**src/rtl/simd_alu_pkg.sv**
```systemverilog
// rtl/simd_alu_pkg.sv - shared widths, result record and lane zero-flag helper for the SIMD_ALU result path
package simd_alu_pkg;

  localparam int LANES      = 4;
  localparam int LANE_OP_W  = 8;
  localparam int RES_W      = 2 * LANE_OP_W;
  localparam int OPC_LANE_W = 4;
  localparam int TAG_W      = 4;
  localparam int DATA_W     = LANES * RES_W;

  typedef struct packed {
    logic [DATA_W-1:0] data;
    logic [LANES-1:0]  carry;
    logic [LANES-1:0]  zero;
    logic [TAG_W-1:0]  tag;
  } result_t;

  function automatic logic [LANES-1:0] lane_zero(input logic [DATA_W-1:0] d);
    logic [LANES-1:0] z;
    for (int i = 0; i < LANES; i++) begin
      z[i] = ~|d[i*RES_W +: RES_W];
    end
    return z;
  endfunction

endpackage

```
**src/rtl/simd_alu_result_sink_fifo.sv**
```systemverilog
// rtl/simd_alu_result_sink_fifo.sv - registered-output synchronous FIFO with full flag and occupancy count
module sync_fifo #(
  parameter int WIDTH = 8,
  parameter int DEPTH = 4
) (
  input  logic                     clk,
  input  logic                     reset,
  input  logic                     push,
  input  logic [WIDTH-1:0]         wdata,
  input  logic                     pop,
  output logic [WIDTH-1:0]         rdata,
  output logic                     full,
  output logic [$clog2(DEPTH):0]   count
);

  localparam int AW = $clog2(DEPTH);
  localparam int CW = AW + 1;

  logic [WIDTH-1:0] mem_q [DEPTH];
  logic [WIDTH-1:0] mem_d [DEPTH];
  logic [AW-1:0]    wr_ptr_q, wr_ptr_d, rd_ptr_q, rd_ptr_d;
  logic [CW-1:0]    count_q, count_d;
  logic [WIDTH-1:0] rdata_q, rdata_d;
  logic             pop_ok, push_ok;

  assign full  = (count_q == CW'(DEPTH));
  assign count = count_q;
  assign rdata = rdata_q;

  always_comb begin
    pop_ok   = pop && (count_q != '0);
    push_ok  = push && (!full || pop_ok);
    mem_d    = mem_q;
    if (push_ok) mem_d[wr_ptr_q] = wdata;
    wr_ptr_d = wr_ptr_q + AW'(push_ok);
    rd_ptr_d = rd_ptr_q + AW'(pop_ok);
    count_d  = count_q + CW'(push_ok) - CW'(pop_ok);
    rdata_d  = rdata_q;
    // Output register reloads only when the head changes; the new head is the incoming word
    // exactly when the read pointer lands on the slot being written this cycle.
    if ((count_d != '0) && (pop_ok || (count_q == '0))) begin
      rdata_d = (push_ok && (rd_ptr_d == wr_ptr_q)) ? wdata : mem_q[rd_ptr_d];
    end
  end

  always_ff @(posedge clk or posedge reset) begin
    if (reset) begin
      for (int i = 0; i < DEPTH; i++) mem_q[i] <= '0;
      wr_ptr_q <= '0;
      rd_ptr_q <= '0;
      count_q  <= '0;
      rdata_q  <= '0;
    end else begin
      mem_q    <= mem_d;
      wr_ptr_q <= wr_ptr_d;
      rd_ptr_q <= rd_ptr_d;
      count_q  <= count_d;
      rdata_q  <= rdata_d;
    end
  end

endmodule

```
**src/rtl/simd_alu_result_sink.sv**
```systemverilog
// rtl/simd_alu_result_sink.sv - tracks issued ALU ops through their latency, captures results and queues them
module simd_alu_result_sink
  import simd_alu_pkg::*;
#(
  parameter int ALU_LAT = 1,
  parameter int DEPTH   = 4
) (
  input  logic                 clk,
  input  logic                 reset,
  input  logic                 issue_valid,
  input  logic [TAG_W-1:0]     issue_tag,
  input  logic [DATA_W-1:0]    alu_out,
  input  logic [LANES-1:0]     alu_carry,
  output logic                 m_valid,
  input  logic                 m_ready,
  output logic [DATA_W-1:0]    m_data,
  output logic [LANES-1:0]     m_carry,
  output logic [LANES-1:0]     m_zero,
  output logic [TAG_W-1:0]     m_tag,
  output logic [2:0]           inflight,
  output logic                 overflow,
  output logic [7:0]           drop_cnt
);

  logic [ALU_LAT-1:0]            dl_vld_q, dl_vld_d;
  logic [ALU_LAT-1:0][TAG_W-1:0] dl_tag_q, dl_tag_d;
  logic [2:0]                    inflight_q, inflight_d;
  logic                          overflow_q, overflow_d;
  logic [7:0]                    drop_cnt_q, drop_cnt_d;

  logic                          capture, pop, drop, fifo_full;
  logic [$clog2(DEPTH):0]        fifo_count;
  result_t                       wr_res, rd_res;

  assign capture = dl_vld_q[ALU_LAT-1];
  assign m_valid = (fifo_count != '0);
  assign pop     = m_valid && m_ready;
  assign drop    = capture && fifo_full && !pop;

  always_comb begin
    wr_res.data  = alu_out;
    wr_res.carry = alu_carry;
    wr_res.zero  = lane_zero(alu_out);
    wr_res.tag   = dl_tag_q[ALU_LAT-1];
  end

  sync_fifo #(
    .WIDTH ($bits(result_t)),
    .DEPTH (DEPTH)
  ) u_fifo (
    .clk   (clk),
    .reset (reset),
    .push  (capture),
    .wdata (wr_res),
    .pop   (pop),
    .rdata (rd_res),
    .full  (fifo_full),
    .count (fifo_count)
  );

  assign m_data   = rd_res.data;
  assign m_carry  = rd_res.carry;
  assign m_zero   = rd_res.zero;
  assign m_tag    = rd_res.tag;
  assign inflight = inflight_q;
  assign overflow = overflow_q;
  assign drop_cnt = drop_cnt_q;

  always_comb begin
    dl_vld_d[0] = issue_valid;
    dl_tag_d[0] = issue_tag;
    for (int i = 1; i < ALU_LAT; i++) begin
      dl_vld_d[i] = dl_vld_q[i-1];
      dl_tag_d[i] = dl_tag_q[i-1];
    end
    // Dropped captures still retire from the in-flight count.
    inflight_d = inflight_q + 3'(issue_valid) - 3'(capture);
    overflow_d = overflow_q || drop;
    drop_cnt_d = (drop && (drop_cnt_q != 8'hFF)) ? drop_cnt_q + 8'd1 : drop_cnt_q;
  end

  always_ff @(posedge clk or posedge reset) begin
    if (reset) begin
      dl_vld_q   <= '0;
      dl_tag_q   <= '0;
      inflight_q <= '0;
      overflow_q <= 1'b0;
      drop_cnt_q <= '0;
    end else begin
      dl_vld_q   <= dl_vld_d;
      dl_tag_q   <= dl_tag_d;
      inflight_q <= inflight_d;
      overflow_q <= overflow_d;
      drop_cnt_q <= drop_cnt_d;
    end
  end

endmodule
```
**config.mk**
```make
export PLATFORM = ihp-sg13g2
export DESIGN_NAME = simd_alu_result_sink
export DESIGN_NICKNAME = d
export VERILOG_FILES = /design/src/rtl/simd_alu_pkg.sv /design/src/rtl/simd_alu_result_sink_fifo.sv /design/src/rtl/simd_alu_result_sink.sv
export SDC_FILE = /design/constraint.sdc
export NUM_CORES = 1
export LEC_CHECK = 0
export ABC_AREA = 0
export ABC_CLOCK_PERIOD_IN_PS = 7800
export BUFFER_PORTS_ARGS = -buffer_cell sg13g2_buf_2
export CAP_MARGIN = 20
export CORE_ASPECT_RATIO = 1.25
export CORE_UTILIZATION = 30
export DETAILED_ROUTE_END_ITERATION = 12
export PLACE_DENSITY = 0.52
export SKIP_CTS_REPAIR_TIMING = 1
export SLEW_MARGIN = 20
export SYNTH_ARGS = -nofsm -noshare
export SYNTH_HDL_FRONTEND = slang
export SYNTH_SLANG_ARGS = --single-unit
```
**constraint.sdc**
```tcl
create_clock -name clk -period 7.8 [get_ports clk]
set_input_delay 0.78 -clock clk [delete_from_list [all_inputs] [get_ports clk]]
set_output_delay 0.78 -clock clk [all_outputs]
set_load 0.01 [all_outputs]
```
Yosys cells after proc, flatten, opt, wreduce, memory -nomap -nowiden
Cells that the tools add are included.
{ "word_totals": {"reg_bits": 404, "elab_cells": 60, "out_inout_bits": 89} }
{ "op_classes": {"eq_ne": 3, "n_addsub": 7, "bitwise_logic": 2, "reduce_logical": 25, "magnitude_cmp": 3, "n_mux": 7} }
{ "op_table": {"columns": ["operator", "n"], "rows": [
  ["304-bit bitwise mux", 1],
  ["76-bit 2-to-1 mux", 4],
  ["76-bit binary-select mux with 2-bit select", 1],
  ["76-bit demux with 2-bit select", 1],
  ["16-bit OR reduction", 4],
  ["1-bit logical AND", 9],
  ["8-bit by 1-bit adder with 8-bit output (second input constant)", 1],
  ["8-bit != test (second input constant)", 1],
  ["3-bit by 1-bit adder with 3-bit output", 2],
  ["3-bit greater-or-equal comparator (second input constant)", 2],
  ["1-bit logical NOT", 6],
  ["2-bit inverter with 3-bit output", 2],
  ["3-bit nonzero test", 2],
  ["3-bit by 1-bit subtractor with 3-bit output", 2],
  ["2-bit by 1-bit adder with 2-bit output", 2],
  ["3-bit equality test (second input constant)", 1],
  ["3-bit logical NOT", 1],
  ["1-bit logical OR", 3],
  ["3-bit by 1-bit less-than comparator with 1-bit output (second input constant)", 1],
  ["2-bit equality test", 1]
]} }

Depth between registers and ports, before layout
Gate-level depths: netlist (run 1).
{ "logic_depth": {"word_depth": 9, "depth_mapped": 12, "ltp_nobuf": 6} }

Hierarchy
A second synthesis (run 1) with hierarchy kept.
{ "hier_totals": {"cells_unflattened": 1787, "hier_area_um2": 36015.3} }
{ "by_module_without_submodules": {"columns": ["module", "cells_per_inst", "n_inst", "area_per_inst_um2"], "rows": [
  ["sync_fifo", 1708, 1, 34487.6],
  ["simd_alu_result_sink", 79, 1, 1527.7]
]} }

Least setup slack after synthesis (run 1)
No wires, ideal clock.
{ "synth_path": {"kind": "input-to-reg", "start": "input port m_ready", "end": "register u_fifo.rdata_q[10], in the netlist u_fifo.rdata[10]", "setup_slack_ns": 6.021, "cell_stages": 10, "t_required_ns": 7.678, "setup_time_ns": 0.122, "arrival_ns": 1.657, "n_path_buf": 5, "cell_sequence": "buf_4 > buf_4 > nand2_1 > or4_1 > o21ai_1 > a21o_1 > buf_4 > buf_16 > buf_8 > o21ai_1"} }
{ "synth_between": {"elab_chain_len": 8, "word_cells_on_any_way": 17, "cone_classes": "3 x add/sub; 1 x eq/ne; 4 x mux; 1 x bitwise; 8 x reduce/logical"} }
{ "synth_rtl": {"columns": ["element", "line", "rtl"], "rows": [
  ["start: declaration", "simd_alu_result_sink.sv:15", "input logic m_ready,"],
  ["1-bit logical AND *", "simd_alu_result_sink.sv:37", "assign pop = m_valid && m_ready;"],
  ["1-bit logical AND *", "simd_alu_result_sink_fifo.sv:31", "pop_ok = pop && (count_q != '0);"],
  ["1-bit logical OR / 2-bit by 1-bit adder with 2-bit output (equally long branches)", "simd_alu_result_sink_fifo.sv:32, simd_alu_result_sink_fifo.sv:36", null],
  ["1-bit logical AND / 2-bit inverter with 3-bit output (equally long branches)", "simd_alu_result_sink_fifo.sv:32, simd_alu_result_sink_fifo.sv:42", null],
  ["3-bit by 1-bit adder with 3-bit output / 76-bit binary-select mux with 2-bit select (equally long branches)", "simd_alu_result_sink_fifo.sv:37, simd_alu_result_sink_fifo.sv:42", null],
  ["3-bit by 1-bit subtractor with 3-bit output / 76-bit 2-to-1 mux (equally long branches)", "simd_alu_result_sink_fifo.sv:37, simd_alu_result_sink_fifo.sv:42", null],
  ["3-bit nonzero test / 76-bit 2-to-1 mux (equally long branches)", "simd_alu_result_sink_fifo.sv:41, simd_alu_result_sink_fifo.sv:42", null],
  ["1-bit logical AND / 76-bit 2-to-1 mux (equally long branches)", "simd_alu_result_sink_fifo.sv:41, simd_alu_result_sink_fifo.sv:42", null],
  ["end signal: assignment", "simd_alu_result_sink_fifo.sv:58", "rdata_q <= rdata_d;"],
  ["end: declaration", "simd_alu_result_sink_fifo.sv:23", "logic [WIDTH-1:0] rdata_q, rdata_d;"]
]} }
Every way passes the cells marked *; elsewhere a longest branch is shown, timed or not. The select of a mux whose other input is x is not followed.
A chain may end at the register's enable or synchronous reset.

Worst setup path after layout (run 1)
{ "layout_path": {"start": "input port m_ready", "end": "register u_fifo.mem_q[249] (netlist name)"} }
{ "layout_between": {"elab_chain_len": 4} }
{ "layout_rtl": {"columns": ["element", "line", "rtl"], "rows": [
  ["1-bit logical AND", "simd_alu_result_sink.sv:37", null],
  ["1-bit logical AND", "simd_alu_result_sink_fifo.sv:31", null],
  ["1-bit logical OR", "simd_alu_result_sink_fifo.sv:32", "push_ok = push && (!full || pop_ok);"],
  ["1-bit logical AND", "simd_alu_result_sink_fifo.sv:32", null],
  ["end signal: assignment", "simd_alu_result_sink_fifo.sv:54", "mem_q <= mem_d;"],
  ["end: declaration", "simd_alu_result_sink_fifo.sv:19", "logic [WIDTH-1:0] mem_q [DEPTH];"]
]} }
No other way between the ends.

==> impl_results.html, run 1 <==
<table>
<tr><th>Metric</th><th>Value</th></tr>
<tr><th colspan="2">Power</th></tr>
<tr><td>Worst-case vdd ir drop</td><td>2270 uV</td></tr>
<tr><td>Clock power frac</td><td>21.3%</td></tr>
<tr><td>Leakage dissipation</td><td>5020 nW</td></tr>
<tr><td>Power Dens Cells</td><td>224 mW/mm^2</td></tr>
<tr><td>Cell Int Power</td><td>0.00642 W</td></tr>
<tr><td>Net switching power of the design</td><td>0.00224 W</td></tr>
<tr><td>Part of the total power dissipated in combinational logic</td><td>27.7%</td></tr>
<tr><td>Net Sw Frac</td><td>25.8%</td></tr>
<tr><td>Proportion of power drawn by flip-flops and latches</td><td>51.0%</td></tr>
<tr><th colspan="2">Detailed routing</th></tr>
<tr><td>WL Metal2</td><td>36500 um</td></tr>
<tr><td>Remaining design rule violation count</td><td>0</td></tr>
<tr><td>Drt via density</td><td>7.01</td></tr>
<tr><td>Iteration-0 DRC count of the detailed router</td><td>527</td></tr>
<tr><td>Wire length on Metal4</td><td>773 um</td></tr>
<tr><td>ANT nets after route</td><td>0</td></tr>
<tr><td>Number of optimization iterations in the first detailed-route pass</td><td>4</td></tr>
<tr><td>Average wire per standard cell</td><td>40.0 um</td></tr>
<tr><td>Max Used Layer</td><td>Metal5</td></tr>
<tr><td>Routed via count</td><td>13462</td></tr>
<tr><td>Wire length on Metal3</td><td>39600 um</td></tr>
<tr><td>Wirelength, routed</td><td>76900 um</td></tr>
<tr><th colspan="2">GRT</th></tr>
<tr><td>Aggregate global routing overflow</td><td>0</td></tr>
<tr><td>Initial antenna violation count</td><td>0</td></tr>
<tr><td>Vias in the first global route</td><td>14812</td></tr>
<tr><td>Overall Global Routing Usage</td><td>7.02%</td></tr>
<tr><td>Maximum number of pins on one net before global-route repair</td><td>9</td></tr>
<tr><td>Global-route wire length before repair</td><td>115000 um</td></tr>
<tr><th colspan="2">Synth</th></tr>
<tr><td>Net count after synthesis</td><td>1758</td></tr>
<tr><td>Post-Syn Instances</td><td>1682</td></tr>
<tr><td>Warnings, synthesis</td><td>1</td></tr>
<tr><td>Most used DFF post-synth</td><td>dfrbpq_1</td></tr>
<tr><td>Number of flip-flops and latches in the synthesized netlist</td><td>404</td></tr>
<tr><td>Average instance area after synthesis</td><td>20.7 sq um</td></tr>
<tr><td>Unique cell type count in the Yosys netlist</td><td>34</td></tr>
<tr><td>Part of the Yosys area used for sequential elements</td><td>56.9%</td></tr>
<tr><td>Cell area after synthesis</td><td>0.0348 sq mm</td></tr>
<tr><th colspan="2">CTS</th></tr>
<tr><td>Clock buffers created by TritonCTS</td><td>60</td></tr>
<tr><td>Clock transition at path regs</td><td>0.02 ns</td></tr>
<tr><td>Clock latency reported for the late side of the worst-skew pair</td><td>0.29 ns</td></tr>
<tr><td>CTS tree</td><td>done</td></tr>
<tr><td>Maximum clock insertion buffer count</td><td>3</td></tr>
<tr><td>Master cell of the clock root buffer</td><td>buf_16</td></tr>
<tr><td>Depth of the CTS H-tree</td><td>3</td></tr>
<tr><td>Sinks on the clock net</td><td>404</td></tr>
<tr><th colspan="2">Floorplanning</th></tr>
<tr><td>Tapcells</td><td>0</td></tr>
<tr><td>Initial core utilization</td><td>30.3%</td></tr>
<tr><td>Width of the die</td><td>339 um</td></tr>
<tr><td>Area of the placeable core</td><td>0.115 sq mm</td></tr>
<tr><td>Die height</td><td>416 um</td></tr>
<tr><td>Floorplan row count</td><td>100</td></tr>
<tr><td>Num ports</td><td>165</td></tr>
<tr><td>Die area</td><td>0.141 sq mm</td></tr>
<tr><th colspan="2">Final layout</th></tr>
<tr><td>Net total in the final layout</td><td>1993</td></tr>
<tr><td>Diode insertion count for antenna repair</td><td>0</td></tr>
<tr><td>Final core utilization</td><td>33.7%</td></tr>
<tr><td>Post-synthesis to final-layout area growth</td><td>11.3%</td></tr>
<tr><td>Share of post-route cells with drive strength above 1</td><td>12.2%</td></tr>
<tr><td>Final-layout fill cell count</td><td>7172</td></tr>
<tr><th colspan="2">Hold path</th></tr>
<tr><td>Min-delay worst type</td><td>reg -&gt; reg</td></tr>
<tr><td>Endpoint, Worst Hold</td><td>inflight[2]</td></tr>
<tr><td>Hold Path Depth</td><td>1</td></tr>
<tr><td>Startpoint of the tightest hold check path</td><td>inflight[2]</td></tr>
<tr><th colspan="2">Setup path</th></tr>
<tr><td>Cell at the slowest stage of the critical path</td><td>buf_1</td></tr>
<tr><td>Setup slack on the worst flop-to-flop path</td><td>5.28 ns</td></tr>
<tr><td>CP required</td><td>7.97 ns</td></tr>
<tr><td>Endpoint of the lowest-slack register-to-register path</td><td>u_fifo.rdata[13]</td></tr>
<tr><td>Largest driver fanout on the critical path</td><td>8</td></tr>
<tr><td>Number of cells on the worst reg-to-reg path</td><td>11</td></tr>
<tr><td>Crit-path max cell delay</td><td>0.27 ns</td></tr>
<tr><td>Most Frequent Cell on Critical Path</td><td>buf_1</td></tr>
<tr><td>Type of origin of the critical path</td><td>input port</td></tr>
<tr><td>Critical path buffer and inverter count</td><td>7</td></tr>
<tr><td>CP delay by family, top</td><td>buffers and inverters</td></tr>
<tr><td>Critical path class</td><td>in -&gt; reg</td></tr>
<tr><td>Data arrival time of the critical path</td><td>2.72 ns</td></tr>
<tr><td>Nature of the critical path endpoint</td><td>flip-flop</td></tr>
<tr><td>Sequence of cells on the critical path</td><td>buf_2 &gt; nor2b_2 &gt; a21oi_1 &gt; buf_1 &gt; buf_1 &gt; nand3b_1 &gt; buf_1 &gt; buf_1 &gt; buf_1 &gt; buf_1 &gt; mux2_1</td></tr>
<tr><td>Worst r2r src</td><td>u_fifo.count[2]</td></tr>
<tr><th colspan="2">Timing</th></tr>
<tr><td>RSZ-0062 raised after global routing</td><td>no</td></tr>
<tr><td>Number of hold-slack violations in the final timing report</td><td>0</td></tr>
<tr><td>Setup tns final</td><td>0 ns</td></tr>
<tr><td>Max-fanout violation count</td><td>0</td></tr>
<tr><td>Worst slew pin tran</td><td>0.577 ns</td></tr>
<tr><td>Max transition margin</td><td>77.0%</td></tr>
<tr><td>Max Slew Vio Count</td><td>0</td></tr>
<tr><td>Post-route clock skew</td><td>0.00784 ns</td></tr>
<tr><td>Period Utilization, post-route</td><td>32.7%</td></tr>
<tr><td>Maximum frequency from static timing analysis</td><td>0.392 GHz</td></tr>
<tr><td>Clock period minus worst slack</td><td>2.55 ns</td></tr>
<tr><td>Final Setup Violations</td><td>0</td></tr>
<tr><th colspan="2">Run status</th></tr>
<tr><td>Run status</td><td>completed</td></tr>
<tr><th colspan="2">Placement</th></tr>
<tr><td>Estimated wirelength of the detail-placed design</td><td>58200 um</td></tr>
<tr><td>Port Buffers</td><td>164</td></tr>
<tr><td>GPL Wtd Cong</td><td>0.516</td></tr>
<tr><th colspan="2">Job</th></tr>
<tr><td>Number of max-cap violations</td><td>0</td></tr>
</table>
## worst max path at each step
| stage | from | endpoint | slack (ns) | cells after the start |
|---|---|---|---|---|
| after detailed placement | m_ready | u_fifo.rdata[23] | 4.93 | 10 |
| after CTS | m_ready | u_fifo.rdata[21] | 5.26 | 10 |
| after global placement | m_ready | u_fifo.rdata[21] | 4.98 | 10 |
| final | m_ready | u_fifo.mem_q[249] | 5.25 | 11 |
| after floorplan | reset | capture | 0.02 | 1 |
| after global routing | m_ready | u_fifo.rdata[20] | 5.09 | 10 |
## synthesized netlist by cell type, types with 2 or more instances
master    instances  area share, %
dfrbpq_1        404             57
mux2_1          295             15
o21ai_1         174            4.5
buf_1           105            2.2
nand2_1          99            2.1
buf_2            81            2.1
inv_1            81            1.3
a21oi_1          79            2.1
a22oi_1          79            2.5
a221oi_1         77            3.2
and3_1           74            2.7
buf_4            28            1.2
nor4_1           17           0.53
buf_8            12           0.81
xnor2_1          12           0.50
nand3_1          10           0.26
nor2_1           10           0.21
nand4_1           8           0.25
nor3_1            8           0.21
nor2b_1           5           0.13
a21o_1            4           0.15
nand3b_1          4           0.15
xor2_1            4           0.17
or2_1             2          0.052
## cell type report
class,instances,area (sq um),area share (%)
inverter,83,466,1.21
clock buffer,65,2950,7.62
clock inverter,1,10.9,0.0281
multi-input combinational,968,12300,31.7
sequential,404,19800,51.2
timing repair buffer,400,3200,8.27
## flip-flops by register name, summed over array words and instances, names as in the netlist
signal / cells
capture: 1
dl_tag_q: 4
drop_cnt: 8
inflight: 3
overflow: 1
u_fifo.count: 3
u_fifo.mem_q: 304
u_fifo.rd_ptr_q: 2
u_fifo.rdata: 76
u_fifo.wr_ptr_q: 2
## layer usage
layer / track usage, % / up-vias
Metal1: - / 6768
Metal2: 15.4 / 6548
Metal3: 12.9 / 144
Metal4: 0.00301 / 2
Metal5: 0 / -
## worst reg2reg max path, stage by stage, from the launching register on
cell	delay, ns
dfrbpq_1	0.23
nor3_2	0.36
inv_8	0.07
buf_1	0.14
a221oi_1	0.20
nand3b_1	0.29
buf_1	0.25
buf_1	0.19
buf_1	0.25
buf_1	0.24
a22oi_1	0.10
o21ai_1	0.06
## layout by cell type (no fill, tap or decap)
master | Yosys | final
buf_1 | 105 | 236
inv_8 | 1 | 1
nor2b_2 | 1 | 1
nor2_1 | 10 | 10
or3_1 | 1 | 1
nand2_1 | 99 | 99
inv_2 | 1 | 1
a22oi_1 | 79 | 79
nor3_2 | 1 | 1
inv_4 | 0 | 1
buf_16 | 1 | 65
or2_1 | 2 | 2
inv_1 | 81 | 81
nor3_1 | 8 | 8
buf_2 | 81 | 164
or4_1 | 1 | 1
xor2_1 | 4 | 4
mux2_1 | 295 | 295
xnor2_1 | 12 | 12
a21o_1 | 4 | 4
nand2b_1 | 1 | 1
a21oi_1 | 79 | 79
and2_1 | 1 | 1
a221oi_1 | 77 | 77
nand4_1 | 8 | 8
nor2_2 | 1 | 1
nand3_1 | 10 | 10
and3_1 | 74 | 74
nand3b_1 | 4 | 4
o21ai_1 | 174 | 174
dfrbpq_1 | 404 | 404
nor2b_1 | 5 | 5
nor4_1 | 17 | 17
## kinds of logic (layout without fill, tap and decap cells)
logic type,count (synthesis),count (layout),synth area share (%)
AO/OA/AOI/OAI,413,413,12.4
flip-flops,404,404,56.9
buffers and inverters,310,549,7.76
multiplexers,295,295,15.4
AND/OR/NAND/NOR,244,244,6.81
XOR/XNOR,16,16,0.668
## through the flow
step,cell area (sq um),hold WS [ns],power [W],setup slack [ns],std cells
final,38700,0.272,0.00867,5.25,1921
after global routing,38700,0.295,0.00906,5.09,1921
after CTS,38700,0.275,0.00871,5.26,1921
after detailed placement,35700,0.268,0.00685,4.93,1855
after global placement,35700,0.271,0.00681,4.98,1855
after floorplan,34800,0.262,0.00623,0.0171,1682
## power by group through the flow
| stage | Combinational (W) | Clock (W) | Sequential, W |
|---|---|---|---|
| 6_report | 0.00240 | 0.00185 | 0.00442 |
| 3_5_place_dp | 0.00240 | 0 | 0.00444 |
| 5_1_grt | 0.00263 | 0.00194 | 0.00449 |
| 2_1_floorplan | 0.00179 | 0 | 0.00444 |
| 4_1_cts | 0.00241 | 0.00186 | 0.00443 |
| 3_3_place_gp | 0.00238 | 0 | 0.00443 |
(Power assumes the default switching activity.)
==> inputs of run 2 (changes only) <==
ABC_CLOCK_PERIOD_IN_PS = 2000   (was 7800)
clock period = 2 ns   (was 7.8 ns; I/O delays follow)
==> impl_results.html, run 2 (synthesis results as in run 1) <==
<table>
<tr><th>Metric</th><th>Value</th></tr>
<tr><th colspan="2">Run status</th></tr>
<tr><td>Run status</td><td>completed</td></tr>
<tr><th colspan="2">Timing</th></tr>
<tr><td>Final Setup Violations</td><td>0 (unchanged)</td></tr>
<tr><td>Max transition margin</td><td>78.4% (+1.4 points)</td></tr>
<tr><td>Clock period minus worst slack</td><td>1.86 ns</td></tr>
<tr><td>Setup tns final</td><td>0 ns (unchanged)</td></tr>
<tr><td>RSZ-0062 raised after global routing</td><td>no</td></tr>
<tr><td>Worst slew pin tran</td><td>0.542 ns (-0.0351 ns)</td></tr>
<tr><td>Number of hold-slack violations in the final timing report</td><td>0 (unchanged)</td></tr>
<tr><td>Max Slew Vio Count</td><td>0 (unchanged)</td></tr>
<tr><td>Period Utilization, post-route</td><td>93.1%</td></tr>
<tr><td>Maximum frequency from static timing analysis</td><td>0.537 GHz</td></tr>
<tr><td>Max-fanout violation count</td><td>0 (unchanged)</td></tr>
<tr><td>Post-route clock skew</td><td>0.00524 ns (-0.00260 ns)</td></tr>
<tr><th colspan="2">Final layout</th></tr>
<tr><td>Final-layout fill cell count</td><td>7216 (+0.61%)</td></tr>
<tr><td>Share of post-route cells with drive strength above 1</td><td>14.0% (+1.8 points)</td></tr>
<tr><td>Commonest cells after routing, fill and taps aside</td><td>dfrbpq_1 (404), mux2_1 (295), buf_1 (257)</td></tr>
<tr><td>Flip-flop count of the largest register after layout</td><td>304 (unchanged)</td></tr>
<tr><td>Largest register by flop count</td><td>u_fifo.mem_q</td></tr>
<tr><td>Post-synthesis to final-layout area growth</td><td>13.3%</td></tr>
<tr><td>Net total in the final layout</td><td>2062 (+3.5%)</td></tr>
<tr><td>Most frequent standard cell in the layout excluding fill and tap cells</td><td>dfrbpq_1</td></tr>
<tr><td>Diode insertion count for antenna repair</td><td>0 (unchanged)</td></tr>
<tr><th colspan="2">CTS</th></tr>
<tr><td>Clock transition at path regs</td><td>0.03 ns (about the same)</td></tr>
<tr><td>CTS tree</td><td>done</td></tr>
<tr><td>Master cell of the clock root buffer</td><td>buf_16</td></tr>
<tr><td>Maximum clock insertion buffer count</td><td>3 (unchanged)</td></tr>
<tr><td>Clock latency reported for the late side of the worst-skew pair</td><td>0.29 ns (about the same)</td></tr>
<tr><td>Sinks on the clock net</td><td>404 (unchanged)</td></tr>
<tr><td>Depth of the CTS H-tree</td><td>3 (unchanged)</td></tr>
<tr><td>Clock buffers created by TritonCTS</td><td>60 (unchanged)</td></tr>
<tr><th colspan="2">Floorplanning</th></tr>
<tr><td>Width of the die</td><td>339 um (unchanged)</td></tr>
<tr><td>Num ports</td><td>165 (unchanged)</td></tr>
<tr><td>Floorplan row count</td><td>100 (unchanged)</td></tr>
<tr><td>Initial core utilization</td><td>30.3% (unchanged)</td></tr>
<tr><td>Die height</td><td>416 um (unchanged)</td></tr>
<tr><td>Area of the placeable core</td><td>0.115 sq mm (unchanged)</td></tr>
<tr><td>Die area</td><td>0.141 sq mm (unchanged)</td></tr>
<tr><td>Tapcells</td><td>0 (unchanged)</td></tr>
<tr><th colspan="2">Detailed routing</th></tr>
<tr><td>ANT nets after route</td><td>0 (unchanged)</td></tr>
<tr><td>Routed via count</td><td>13696 (+1.7%)</td></tr>
<tr><td>Number of optimization iterations in the first detailed-route pass</td><td>5 (+1)</td></tr>
<tr><td>Wirelength, routed</td><td>78200 um (+1.7%)</td></tr>
<tr><td>Remaining design rule violation count</td><td>0 (unchanged)</td></tr>
<tr><td>Drt via density</td><td>6.88 (-1.8%)</td></tr>
<tr><td>Average wire per standard cell</td><td>39.3 um (-1.8%)</td></tr>
<tr><td>Iteration-0 DRC count of the detailed router</td><td>687 (+30%)</td></tr>
<tr><th colspan="2">GRT</th></tr>
<tr><td>Global-route wire length before repair</td><td>116000 um (+0.66%)</td></tr>
<tr><td>Overall Global Routing Usage</td><td>7.11% (+0.089 points)</td></tr>
<tr><td>Aggregate global routing overflow</td><td>0 (unchanged)</td></tr>
<tr><td>Initial antenna violation count</td><td>0 (unchanged)</td></tr>
<tr><td>Maximum number of pins on one net before global-route repair</td><td>9 (unchanged)</td></tr>
<tr><td>Vias in the first global route</td><td>14817 (+0.034%)</td></tr>
<tr><th colspan="2">Power</th></tr>
<tr><td>Leakage dissipation</td><td>4970 nW (-1.0%)</td></tr>
<tr><td>Power Dens Cells</td><td>864 mW/mm^2 (+290%)</td></tr>
<tr><td>Post-route total power</td><td>0.0340 W (+290%)</td></tr>
<tr><td>Worst-case vdd ir drop</td><td>9160 uV (+300%)</td></tr>
<tr><th colspan="2">Setup path</th></tr>
<tr><td>CP required</td><td>2.16 ns (-5.81 ns)</td></tr>
<tr><td>Type of origin of the critical path</td><td>flip-flop</td></tr>
<tr><td>Data arrival time of the critical path</td><td>2.02 ns (-0.70 ns)</td></tr>
<tr><td>Nature of the critical path endpoint</td><td>flip-flop</td></tr>
<tr><td>Critical path class</td><td>reg -&gt; reg</td></tr>
<tr><td>Largest driver fanout on the critical path</td><td>8 (unchanged)</td></tr>
<tr><th colspan="2">Hold path</th></tr>
<tr><td>Min-delay worst type</td><td>in -&gt; reg</td></tr>
<tr><th colspan="2">Placement</th></tr>
<tr><td>Estimated wirelength of the detail-placed design</td><td>59500 um (+2.2%)</td></tr>
<tr><td>GPL Wtd Cong</td><td>0.518 (+0.29%)</td></tr>
<tr><td>Port Buffers</td><td>164 (unchanged)</td></tr>
<tr><th colspan="2">Job</th></tr>
<tr><td>Number of max-cap violations</td><td>0 (unchanged)</td></tr>
</table>
[run 2: changes by cell type in the layout (fill, tap and decap cells not counted)]
cell,before,now
buf_2,164,198
buf_1,236,257
buf_4,0,8
dlygate4sd3_1,0,5
buf_8,0,1
inv_1,81,80
inv_8,1,2
[run 2: path summary, 6_finish.rpt]
check,from,endpoint,slack [ns],depth (start not counted)
worst max-delay path,u_fifo.count[2],u_fifo.rdata[47],0.14,9
worst min-delay path,alu_out[20],u_fifo.mem_q[108],0.12,3
worst max register to register,u_fifo.count[2],u_fifo.rdata[47],0.14,9
worst min register to register,u_fifo.mem_q[80],u_fifo.mem_q[80],0.29,2
max in group asynchronous,reset,u_fifo.mem_q[286],1.13,5
min in group asynchronous,reset,u_fifo.mem_q[34],0.28,3
[run 2: final cells by class]
class                   instances  area (sq um)  share of cell area (%)
flip-flops and latches        404         19800                    50.2
clock inverters                 1          10.9                  0.0276
multi-input cells             968         12300                    31.2
clock buffers                  65          2950                    7.49
repair buffers                469          3880                    9.86
inverters                      83           479                    1.22
[run 2: where the power goes]
group | switching (W) | internal (W) | total [W]
sequential | 0.00118 | 0.0161 | 0.0172
combinational | 0.00507 | 0.00452 | 0.00959
clock | 0.00246 | 0.00472 | 0.00719
[run 2: routing by layer]
metal	up-vias	GRT usage, %	wire (um)
Metal1	6916	-	-
Metal2	6555	15.7	37500
Metal3	221	12.8	39200
Metal4	4	0.160	1550
Metal5	-	0	14
[run 2: worst max-delay path: stages (launching register included)]
cell and delay (ns):
dfrbpq_1 0.23, nor3_2 0.30, inv_8 0.05, buf_1 0.15
nand3_1 0.20, buf_1 0.23, buf_1 0.24, a21oi_1 0.11
a221oi_1 0.12, o21ai_1 0.09
[run 2: per-stage QoR]
stage	util (%)	area (sq um)	setup WS (ns)	hold slack [ns]	instances
final	34.3	39400	0.138	0.117	1990
after CTS	34.2	39300	0.105	-0.0606	1983
after floorplan	-	34800	0.701	0.232	1682
after detailed placement	31.6	36300	0.128	0.278	1917
after global routing	34.3	39400	0.00887	0.0683	1990
after global placement	31.6	36300	0.221	0.268	1917
